--- src/rtl/vc_beat_sequencer.sv ---
// Splits queued line commands into DS_N beat requests, linear or critical-beat-first.
// Commands are bypassed straight into the active slot when the queue is empty.
module vc_beat_sequencer #(
    parameter int DS_N       = 4,
    parameter int PLD_WIDTH  = 64,
    parameter int FIFO_DEPTH = 4,
    localparam int CW = $clog2(DS_N),
    localparam int AW = $clog2(FIFO_DEPTH),
    localparam int QW = AW + 1
) (
    input  logic                 clk,
    input  logic                 rst_n,
    input  logic                 in_vld,
    output logic                 in_rdy,
    input  logic [PLD_WIDTH-1:0] in_pld,
    input  logic [CW-1:0]        in_start,
    input  logic                 in_wrap,
    output logic                 out_vld,
    input  logic                 out_rdy,
    output logic [PLD_WIDTH-1:0] out_pld,
    output logic [CW-1:0]        out_req_num,
    output logic                 out_first,
    output logic                 out_last,
    output logic [QW-1:0]        q_cnt,
    output logic                 busy
);

    typedef enum logic {IDLE, ISSUE} state_t;

    state_t state, state_nxt;

    logic [PLD_WIDTH-1:0] mem_pld   [FIFO_DEPTH];
    logic [CW-1:0]        mem_start [FIFO_DEPTH];
    logic                 mem_wrap  [FIFO_DEPTH];
    logic [AW-1:0]        wr_ptr, rd_ptr;

    logic [PLD_WIDTH-1:0] act_pld;
    logic [CW-1:0]        act_start;
    logic                 act_wrap;
    logic [CW-1:0]        cnt;

    logic in_fire, out_fire, seq_done, q_empty, pop, load_in, push, take;

    assign in_rdy   = (q_cnt < QW'(FIFO_DEPTH));
    assign out_vld  = (state == ISSUE);
    assign in_fire  = in_vld && in_rdy;
    assign out_fire = out_vld && out_rdy;
    assign seq_done = out_fire && out_last;
    assign q_empty  = (q_cnt == '0);

    // A free active slot takes the queue head first; the incoming command only
    // goes straight in when nothing is queued ahead of it.
    assign take    = (state == IDLE) || seq_done;
    assign pop     = take && !q_empty;
    assign load_in = take && q_empty && in_fire;
    assign push    = in_fire && !load_in;

    assign out_pld     = act_pld;
    assign out_req_num = act_wrap ? (act_start + cnt) : cnt;
    assign out_first   = out_vld && (cnt == '0);
    assign out_last    = out_vld && (cnt == CW'(DS_N - 1));
    assign busy        = out_vld || !q_empty;

    always_comb begin
        state_nxt = state;
        case (state)
            IDLE:    if (pop || load_in) state_nxt = ISSUE;
            ISSUE:   if (seq_done && !pop && !load_in) state_nxt = IDLE;
            default: state_nxt = IDLE;
        endcase
    end

    always_ff @(posedge clk or negedge rst_n) begin
        if (!rst_n) state <= IDLE;
        else        state <= state_nxt;
    end

    always_ff @(posedge clk) begin
        if (push) begin
            mem_pld[wr_ptr]   <= in_pld;
            mem_start[wr_ptr] <= in_start;
            mem_wrap[wr_ptr]  <= in_wrap;
        end
    end

    always_ff @(posedge clk or negedge rst_n) begin
        if (!rst_n) begin
            wr_ptr    <= '0;
            rd_ptr    <= '0;
            q_cnt     <= '0;
            cnt       <= '0;
            act_pld   <= '0;
            act_start <= '0;
            act_wrap  <= 1'b0;
        end else begin
            if (push) wr_ptr <= wr_ptr + 1'b1;
            if (pop)  rd_ptr <= rd_ptr + 1'b1;
            case ({push, pop})
                2'b10:   q_cnt <= q_cnt + 1'b1;
                2'b01:   q_cnt <= q_cnt - 1'b1;
                default: q_cnt <= q_cnt;
            endcase
            if (pop) begin
                act_pld   <= mem_pld[rd_ptr];
                act_start <= mem_start[rd_ptr];
                act_wrap  <= mem_wrap[rd_ptr];
            end else if (load_in) begin
                act_pld   <= in_pld;
                act_start <= in_start;
                act_wrap  <= in_wrap;
            end
            if (pop || load_in) cnt <= '0;
            else if (out_fire)  cnt <= cnt + 1'b1;
        end
    end

endmodule

--- config.mk ---
export PLATFORM = asap7
export DESIGN_NAME = vc_beat_sequencer
export DESIGN_NICKNAME = d
export VERILOG_FILES = /design/src/rtl/vc_beat_sequencer.sv
export SDC_FILE = /design/constraint.sdc
export NUM_CORES = 1
export LEC_CHECK = 0
export ABC_AREA = 0
export BUFFER_PORTS_ARGS = -buffer_cell BUFx2_ASAP7_75t_R
export CORE_MARGIN = 1
export CORE_UTILIZATION = 30
export CORNER = TC
export CTS_CLUSTER_SIZE = 28
export DETAILED_ROUTE_END_ITERATION = 10
export PLACE_DENSITY_LB_ADDON = 0.3
export SYNTH_ARGS = -nofsm -noshare
export SYNTH_HDL_FRONTEND = slang
export SYNTH_SLANG_ARGS = --single-unit
--- constraint.sdc ---
# times in ps, capacitances in fF
create_clock -name clk -period 480 [get_ports clk]
set_input_delay 120 -clock clk [delete_from_list [all_inputs] [get_ports clk]]
set_output_delay 120 -clock clk [all_outputs]
set_load 2 [all_outputs]
==> flow_summary.toml, run 1 <==
[power]
pwr-share-seq_pct = 45.6
power.share.clock_pct = 14.6
swShare_pct = 33.8
power_frac_comb_pct = 39.8
p_int_mw = 2.82
switchingPower_mw = 1.44
worst_ir_drop_vdd_mv = 5.74
power.density_mw_per_mm2 = 15900
leakage_nw = 201

[floorplanning]
num_rows = 106
start_util_pct = 30.4
die_w_um = 30.9
die_h_um = 30.9
fp.dieArea_um2 = 957
num_io_pins = 145
core_um2 = 827

[flow_run]
max_cap_viol_count = 0

[clocking]
cts_hold_buf = 0
cts_setup_buffers = 0
cts_buffers = 20
clockBufferDepth = 3
clock_latency_ps = 92
cts_sinks = 345
cts_tree = "done"
cts-htree-levels = 1
cts_root_buf = "BUFx8"
cts_resized = 0
clk_pin_slew_worst_paths_ps = 19

[layout]
nNetsFinal = 1967
final_common_cell = "NAND2x1"
diodes = 0
syn2layout_area_growth_pct = 6.69
final_cell_mix = "272 x NAND2x1, 268 x DFFHQNx1, 209 x INVx1"
finish.utilization_pct = 32.4
area.sequential_um2 = 107
final_layout_size_suffix_gt1_share_pct = 25.0
num-fill-cells = 3789
multi_input_area_um2 = 118
finalNonFillerCells = 2176

[timing]
worst_slew_pin_slew_ps = 269
setup_tns_ps = 0
min_period_ps = 437
setup_viol = 0
hold_viol = 0
skew_ps = 10.5
fin_crit_sh_pct = 91.0
maxSlewViolCount = 0
rsz0062_at_grt = "false"
slew-limit-headroom_pct = 15.9
timing.fmax_mhz = 2290

[logic_synthesis]
ys_ff_latch = 345
yosysUniqueCellTypes = 32
synth_flop_cell = "DFFHQNx1"
synthTopCellsByArea = "DFFHQNx1 31%, DFFASRHQNx1 12%, NAND2x1 9.5%, OA211x2 9.4%, OAI22x1 7.8%"
yosys.area.top_type_share_pct = 31.1
synthesis.area_um2 = 251
yosysWarningCount = 1
async_flop_share_pct = 22.3
syn_avg_cell_area_um2 = 0.139
yosysSeqAreaShare_pct = 42.7
syn_inst = 1802
synth_area_leader_cell = "DFFHQNx1"

[worst_setup_path]
crit_family = "flip-flops"
critPathBufInv = 1
worstPathArrival_ps = 317
max_stage_delay_ps = 104
critical_path.max_fanout = 8
path_cells = "OR3x1, AND3x1, XNOR2x2, BUFx2"
setup.worst_path.class = "flip-flop to output pin"
cp-start-kind = "flip-flop"
worst-endpoint-required_ps = 360
r2r_start = "q_cnt[2]$_DFFE_PN0P_"
slowest_stage = "DFFASRHQNx1"
reg2reg_setup_slack_ps = 102
reg2reg_depth = 5
r2r_end = "mem_pld[1][13]$_DFFE_PP_"
endpoint_kind = "output pin"

[routing]
drt_pre_antenna_iters = 6
wl_per_cell_um = 2.94
viasPerCell = 8.08
wl_mm = 6.39
route.detailed.drc = 0
vias = 17600
drt_iter0_drc = 511
postRouteAntennaNets = 0

[placement]
gp_congestion = 0.532
io_buffer_count = 144
dp_hpwl_mm = 3.71
place_inst = 2140

[global_route]
grt_first_pass_wirelength_mm = 9.36
grt_pass1_vias = 15600
grt_max_degree = 139
grt_usage_pct = 7.72
grt_overflow = 0

[worst_hold_path]
hold_path_class = "input pin to async pin"

[status]
status = "finished, final reports clean"
registers in the layout (all words and copies together) (netlist names):
name and cells:
act_start 2, act_wrap 1, mem_start 8, out_vld 1, mem_wrap 4, rd_ptr 2, cnt 2, wr_ptr 2
mem_pld 256, out_pld 64, q_cnt 3
synthesized netlist by cell type (5+ instances only):
cell         number
NAND2x1         272
DFFHQNx1        268
INVx1           210
OA211x2         202
NOR2x1          135
OAI22x1         134
BUFx2           121
AO22x1           94
DFFASRHQNx1      77
AND3x1           76
AO221x1          67
AO22x2           40
BUFx3            33
BUFx4f           19
BUFx12f           8
AO21x1            6
OR3x1             6
AND2x2            5
OA21x2            5
XNOR2x2           5
power by group through the flow:
stage                     registers (mW)  logic, mW  clock network, mW
after floorplan                     1.93       1.46                  0
after global placement              1.97       1.67                  0
after global routing                1.97       1.79              0.653
final                               1.94       1.70              0.623
after detailed placement            1.97       1.69                  0
after CTS                           1.94       1.70              0.628
layout make-up:
cell class	count	share of cell area (%)
multi-input cells	1063	44.1
flip-flops and latches	345	40.1
repair buffers	179	5.33
inverters	210	3.43
well taps	266	2.89
clock buffers	33	2.81
tie cells	77	1.26
clock inverters	3	0.0816
logic make-up (layout without fill, tap and decap cells):
family / Yosys count / after routing / synth area share [%]
flops: 345 / 345 / 42.7
other cells: 1 / 77 / 0.0174
compound gates: 558 / 558 / 29.2
simple gates: 499 / 499 / 17.5
buf+inv: 393 / 425 / 10.2
xor+xnor: 6 / 6 / 0.383
layer usage:
| metal | track usage, % | wire length [um] | vias to the layer above |
|---|---|---|---|
| M7 | 0 | 0 | - |
| M2 | 19.0 | 2690 | 10100 |
| M4 | 1.93 | 567 | 128 |
| M3 | 15.3 | 3000 | 977 |
| M1 | - | - | 6387 |
| M5 | 1.24 | 134 | 0 |
| M6 | 0 | 0 | 0 |
how the worst max path moves through the flow:
stage	startpoint	to	slack [ps]	depth (start not counted)
5_1_grt	q_cnt[2]$_DFFE_PN0P_	busy	27	4
3_5_place_dp	in_vld	out_pld[15]$_DFFE_PN0P_	104	5
6_report	cnt[0]$_DFFE_PN0P_	out_req_num[1]	43	4
4_1_cts	q_cnt[2]$_DFFE_PN0P_	busy	38	4
2_1_floorplan	in_vld	mem_pld[0][33]$_DFFE_PP_	154	8
3_3_place_gp	in_vld	out_pld[16]$_DFFE_PN0P_	103	5
stage by stage:
| stage | instance area, um^2 | hold WS [ps] | power (mW) | setup WS, ps |
|---|---|---|---|---|
| final | 268 | 49.9 | 4.26 | 43.3 |
| after global routing | 268 | 47.8 | 4.41 | 26.8 |
| after CTS | 268 | 50.5 | 4.27 | 37.9 |
| after detailed placement | 260 | 52.2 | 3.67 | 104 |
| after global placement | 260 | 51.9 | 3.64 | 103 |
| after floorplan | 255 | 50.4 | 3.40 | 154 |
Power figures use the tool's default switching activity.
==> run 2: changes to the inputs <==
CELL_PAD_IN_SITES_DETAIL_PLACEMENT = 1   (was default)
CELL_PAD_IN_SITES_GLOBAL_PLACEMENT = 2   (was default)
==> run 2 against run 1 <==
Via count fell by 0.45%. Cell area increased by 1.4%. Register-to-register slack got worse by 17 ps. Critical path depth stayed put.
==> flow_summary.toml, run 2 (same netlist as run 1, synthesis figures left out) <==
[layout]
final_cell_mix = "272 x NAND2x1, 268 x DFFHQNx1, 209 x INVx1"
num-fill-cells = 4455
finish.utilization_pct = 32.9
largest_reg_flops = 256
finalNonFillerCells = 2190
final_common_cell = "NAND2x1"
fin_area_um2 = 272
syn2layout_area_growth_pct = 8.16
largest_register = "mem_pld"
final_layout_size_suffix_gt1_share_pct = 25.6
nNetsFinal = 1979
diodes = 0

[timing]
worst_slew_pin_slew_ps = 214
fin_crit_sh_pct = 90.6
hold_ws_ps = 43.1
fin_ws_ps = 45.1
slew-limit-headroom_pct = 33.1
timing.fmax_mhz = 2300
maxSlewViolCount = 0
skew_ps = 10.4
setup_viol = 0
min_period_ps = 435
rsz0062_at_grt = "false"
hold_viol = 0
setup_tns_ps = 0

[worst_setup_path]
critPathBufInv = 1
startpoint = "cnt[0]$_DFFE_PN0P_"
reg2reg_setup_slack_ps = 85
worst-endpoint-required_ps = 360
r2r_end = "out_pld[54]$_DFFE_PN0P_"
max_stage_delay_ps = 101
reg2reg_depth = 5
cp-start-kind = "flip-flop"
endpoint_kind = "output pin"
critical_path.max_fanout = 8
r2r_start = "cnt[0]$_DFFE_PN0P_"
worstPathArrival_ps = 315
slowest_stage = "DFFASRHQNx1"
setup.worst_path.class = "flip-flop to output pin"
crit_family = "flip-flops"
path_cells = "OR3x1, AND3x1, XNOR2x2, BUFx2"

[floorplanning]
num_rows = 106
die_h_um = 30.9
num_io_pins = 145
core_um2 = 827
die_w_um = 30.9
fp.dieArea_um2 = 957
start_util_pct = 30.4

[status]
status = "finished, final reports clean"

[clocking]
cts_hold_buf = 0
cts_sinks = 345
cts-htree-levels = 1
cts_root_buf = "BUFx8"
clock_latency_ps = 96
cts_buffers = 22
cts_tree = "done"
clockBufferDepth = 3
clk_pin_slew_worst_paths_ps = 18
cts_setup_buffers = 0
cts_resized = 0

[routing]
wl_m4_um = 434
route.detailed.drc = 0
vias = 17500
viasPerCell = 7.99
wirelength_m2_mm = 2.96
wl_mm = 6.82
route.m3.wl_mm = 3.28
wl_per_cell_um = 3.11
postRouteAntennaNets = 0
drt_iter0_drc = 506
drt_pre_antenna_iters = 4

[power]
leakage_nw = 207
p_total_mw = 4.38
power.density_mw_per_mm2 = 16100
worst_ir_drop_vdd_mv = 4.17

[global_route]
grt_pass1_vias = 16400
grt_overflow = 0
grt_max_degree = 78
grt_usage_pct = 8.36
grt_first_pass_wirelength_mm = 10.0

[placement]
io_buffer_count = 144
place_area_um2 = 262
pre_cts_slack_ps = 100
gp_congestion = 0.532
dp_hpwl_mm = 3.93
place_inst = 2150

[flow_run]
max_cap_viol_count = 0

[worst_hold_path]
hold_path_class = "input pin to async pin"
[run 2: worst max-delay path by stage]
stage / slack [ps] / endpoint / cells after the start
after global routing: 32 / out_req_num[1] / 4
final: 45 / out_req_num[1] / 4
after detailed placement: 100 / mem_pld[2][42]$_DFFE_PP_ / 6
after floorplan: 154 / mem_pld[0][33]$_DFFE_PP_ / 8
after global placement: 103 / mem_pld[0][16]$_DFFE_PP_ / 6
after CTS: 37 / out_req_num[1] / 4
[run 2: layout make-up]
type,instances,area (um^2),share of cell area [%]
Clock buffer,36,9.10,3.35
Timing Repair Buffer,189,15.7,5.79
Sequential cell,345,107,39.5
Multi-Input combinational cell,1063,118,43.5
Clock inverter,4,0.904,0.333
Tie cell,77,3.37,1.24
Inverter,210,9.20,3.39
Tap cell,266,7.76,2.85
[run 2: layer usage]
layer / vias up / part of all wire (%) / global-route usage [%]
M6: 0 / 0 / 0
M2: 10300 / 43 / 20.6
M7: - / 0 / 0
M3: 701 / 48 / 17.2
M1: 6413 / - / -
M4: 125 / 6.4 / 1.37
M5: 0 / 2.0 / 1.32
[run 2: report_power, final]
group	internal (mW)	total [mW]	switching [mW]
sequential	1.62	1.95	0.324
clock	0.401	0.734	0.333
combinational	0.877	1.70	0.824
==> run 3: changes to the inputs <==
CTS_BUF_LIST = BUFx8_ASAP7_75t_R   (was default)
==> run 3 against run 2 <==
Count of clock-buffer cells in the layout is 22 higher. First-iteration DRC count down 20%. Combinational power is essentially flat. Utilization grew 0.16 points. Sequential share of layout area is 0.19 points lower. Setup slack better by 11 ps. Power is 0.35% higher. Cell area increased by 0.49%. Sequential cell count did not move.
==> flow_summary.toml, run 3 (same netlist as run 1, synthesis figures left out) <==
[floorplanning]
fp.dieArea_um2 = 957
start_util_pct = 30.4
die_w_um = 30.9
num_rows = 106
core_um2 = 827
die_h_um = 30.9
num_io_pins = 145

[routing]
wl_per_cell_um = 3.09
wl_mm = 6.90
postRouteAntennaNets = 0
route.detailed.drc = 0
drt_iter0_drc = 406
vias = 17800
drt_pre_antenna_iters = 4
viasPerCell = 7.96

[global_route]
grt_overflow = 0
grt_usage_pct = 8.48
use_m2_pct = 20.6
grt_busiest_layer = "M2"
grt_first_pass_wirelength_mm = 10.1
grt_max_degree = 78
grt.m4_usage_pct = 1.75
grt_pass1_vias = 16600
grt_util_m3_pct = 17.2

[layout]
final_common_cell = "NAND2x1"
syn2layout_area_growth_pct = 8.70
final_layout_size_suffix_gt1_share_pct = 26.2
nNetsFinal = 2002
diodes = 0
largest_register = "mem_pld"
final_cell_mix = "272 x NAND2x1, 268 x DFFHQNx1, 227 x INVx1"
largest_reg_flops = 256

[power]
power.density_mw_per_mm2 = 16100
worst_ir_drop_vdd_mv = 4.00
swShare_pct = 33.6
p_total_mw = 4.40
leakage_nw = 207
power_frac_comb_pct = 38.7
power.share.clock_pct = 16.9
switchingPower_mw = 1.48
pwr-share-seq_pct = 44.4
p_int_mw = 2.92

[timing]
slew-limit-headroom_pct = 31.0
hold_ws_ps = 48.5
skew_ps = 4.93
worst_slew_pin_slew_ps = 221
fin_crit_sh_pct = 88.4
setup_tns_ps = 0
maxSlewViolCount = 0
setup_viol = 0
rsz0062_at_grt = "false"
min_period_ps = 424
timing.fmax_mhz = 2360
hold_viol = 0

[worst_setup_path]
worst-endpoint-required_ps = 360
endpoint_kind = "output pin"
setup.worst_path.class = "flip-flop to output pin"
startpoint = "cnt[0]$_DFFE_PN0P_"
worstPathArrival_ps = 304
r2r_start = "cnt[0]$_DFFE_PN0P_"
critical_path.max_fanout = 8
reg2reg_setup_slack_ps = 84
cp-start-kind = "flip-flop"

[placement]
dp_hpwl_mm = 3.93
gp_congestion = 0.532
io_buffer_count = 144

[clocking]
cts_tree = "done"
cts_buffers = 45
clockBufferDepth = 3
clock_latency_ps = 86
cts_sinks = 345
cts_root_buf = "BUFx8"
clk_pin_slew_worst_paths_ps = 15
cts_setup_buffers = 0
cts_resized = 0
cts-htree-levels = 2
cts_hold_buf = 0

[flow_run]
max_cap_viol_count = 0

[worst_hold_path]
hold_path_class = "input pin to async pin"

[status]
status = "finished, final reports clean"
run 3: cell count changes in the layout (fill, tap and decap cells not counted), sizes merged:
cell / before / now
BUF: 225 / 247
CKINVDC: 2 / 0
INV: 212 / 234
run 3: final timing paths:
check	end	depth (start not counted)
max	out_req_num[1]	4
min in group clk	mem_pld[3][33]$_DFFE_PP_	1
max in group asynchronous	out_pld[14]$_DFFE_PN0P_	2
min	out_pld[52]$_DFFE_PN0P_	2
min reg2reg	mem_pld[3][33]$_DFFE_PP_	1
max reg2reg	out_pld[59]$_DFFE_PN0P_	5
run 3: worst max-delay path, stage by stage, from the launching register on:
cell	delay [ps]
DFFASRHQNx1	100
OR3x1	30
AND3x1	26
XNOR2x2	37
BUFx2	23
run 3: stage by stage:
stage / setup WS [ps] / instance area [um^2] / utilization (%) / std cells
global route: 41.6 / 273 / 33.0 / 2232
global placement: 103 / 262 / 31.6 / 2150
finish: 55.7 / 273 / 33.0 / 2232
detailed placement: 100 / 262 / 31.6 / 2150
floorplan: 154 / 255 / - / 1878
CTS: 47.7 / 273 / 33.0 / 2232
run 3: power groups by stage:
stage          clock (mW)  sequential [mW]  combinational, mW
2_1_floorplan           0             1.93               1.46
3_3_place_gp            0             1.97               1.69
3_5_place_dp            0             1.98               1.71
4_1_cts             0.754             1.95               1.72
5_1_grt             0.783             1.98               1.81
6_report            0.743             1.95               1.70
run 3: cell type report:
cell class | count | area (um^2)
Fill cell | 4485 | 554
Multi-Input combinational cell | 1063 | 118
Sequential cell | 345 | 107
Timing Repair Buffer | 189 | 15.7
Clock buffer | 58 | 10.1
Inverter | 210 | 9.20
Tap cell | 266 | 7.76
Tie cell | 77 | 3.37
Clock inverter | 24 | 1.20
run 3: per-layer routing:
| metal | up-vias | wire [um] |
|---|---|---|
| M1 | 6478 | - |
| M2 | 10400 | 2960 |
| M3 | 726 | 3300 |
| M4 | 159 | 459 |
| M5 | 0 | 179 |
| M6 | 0 | 0 |
| M7 | - | 0 |
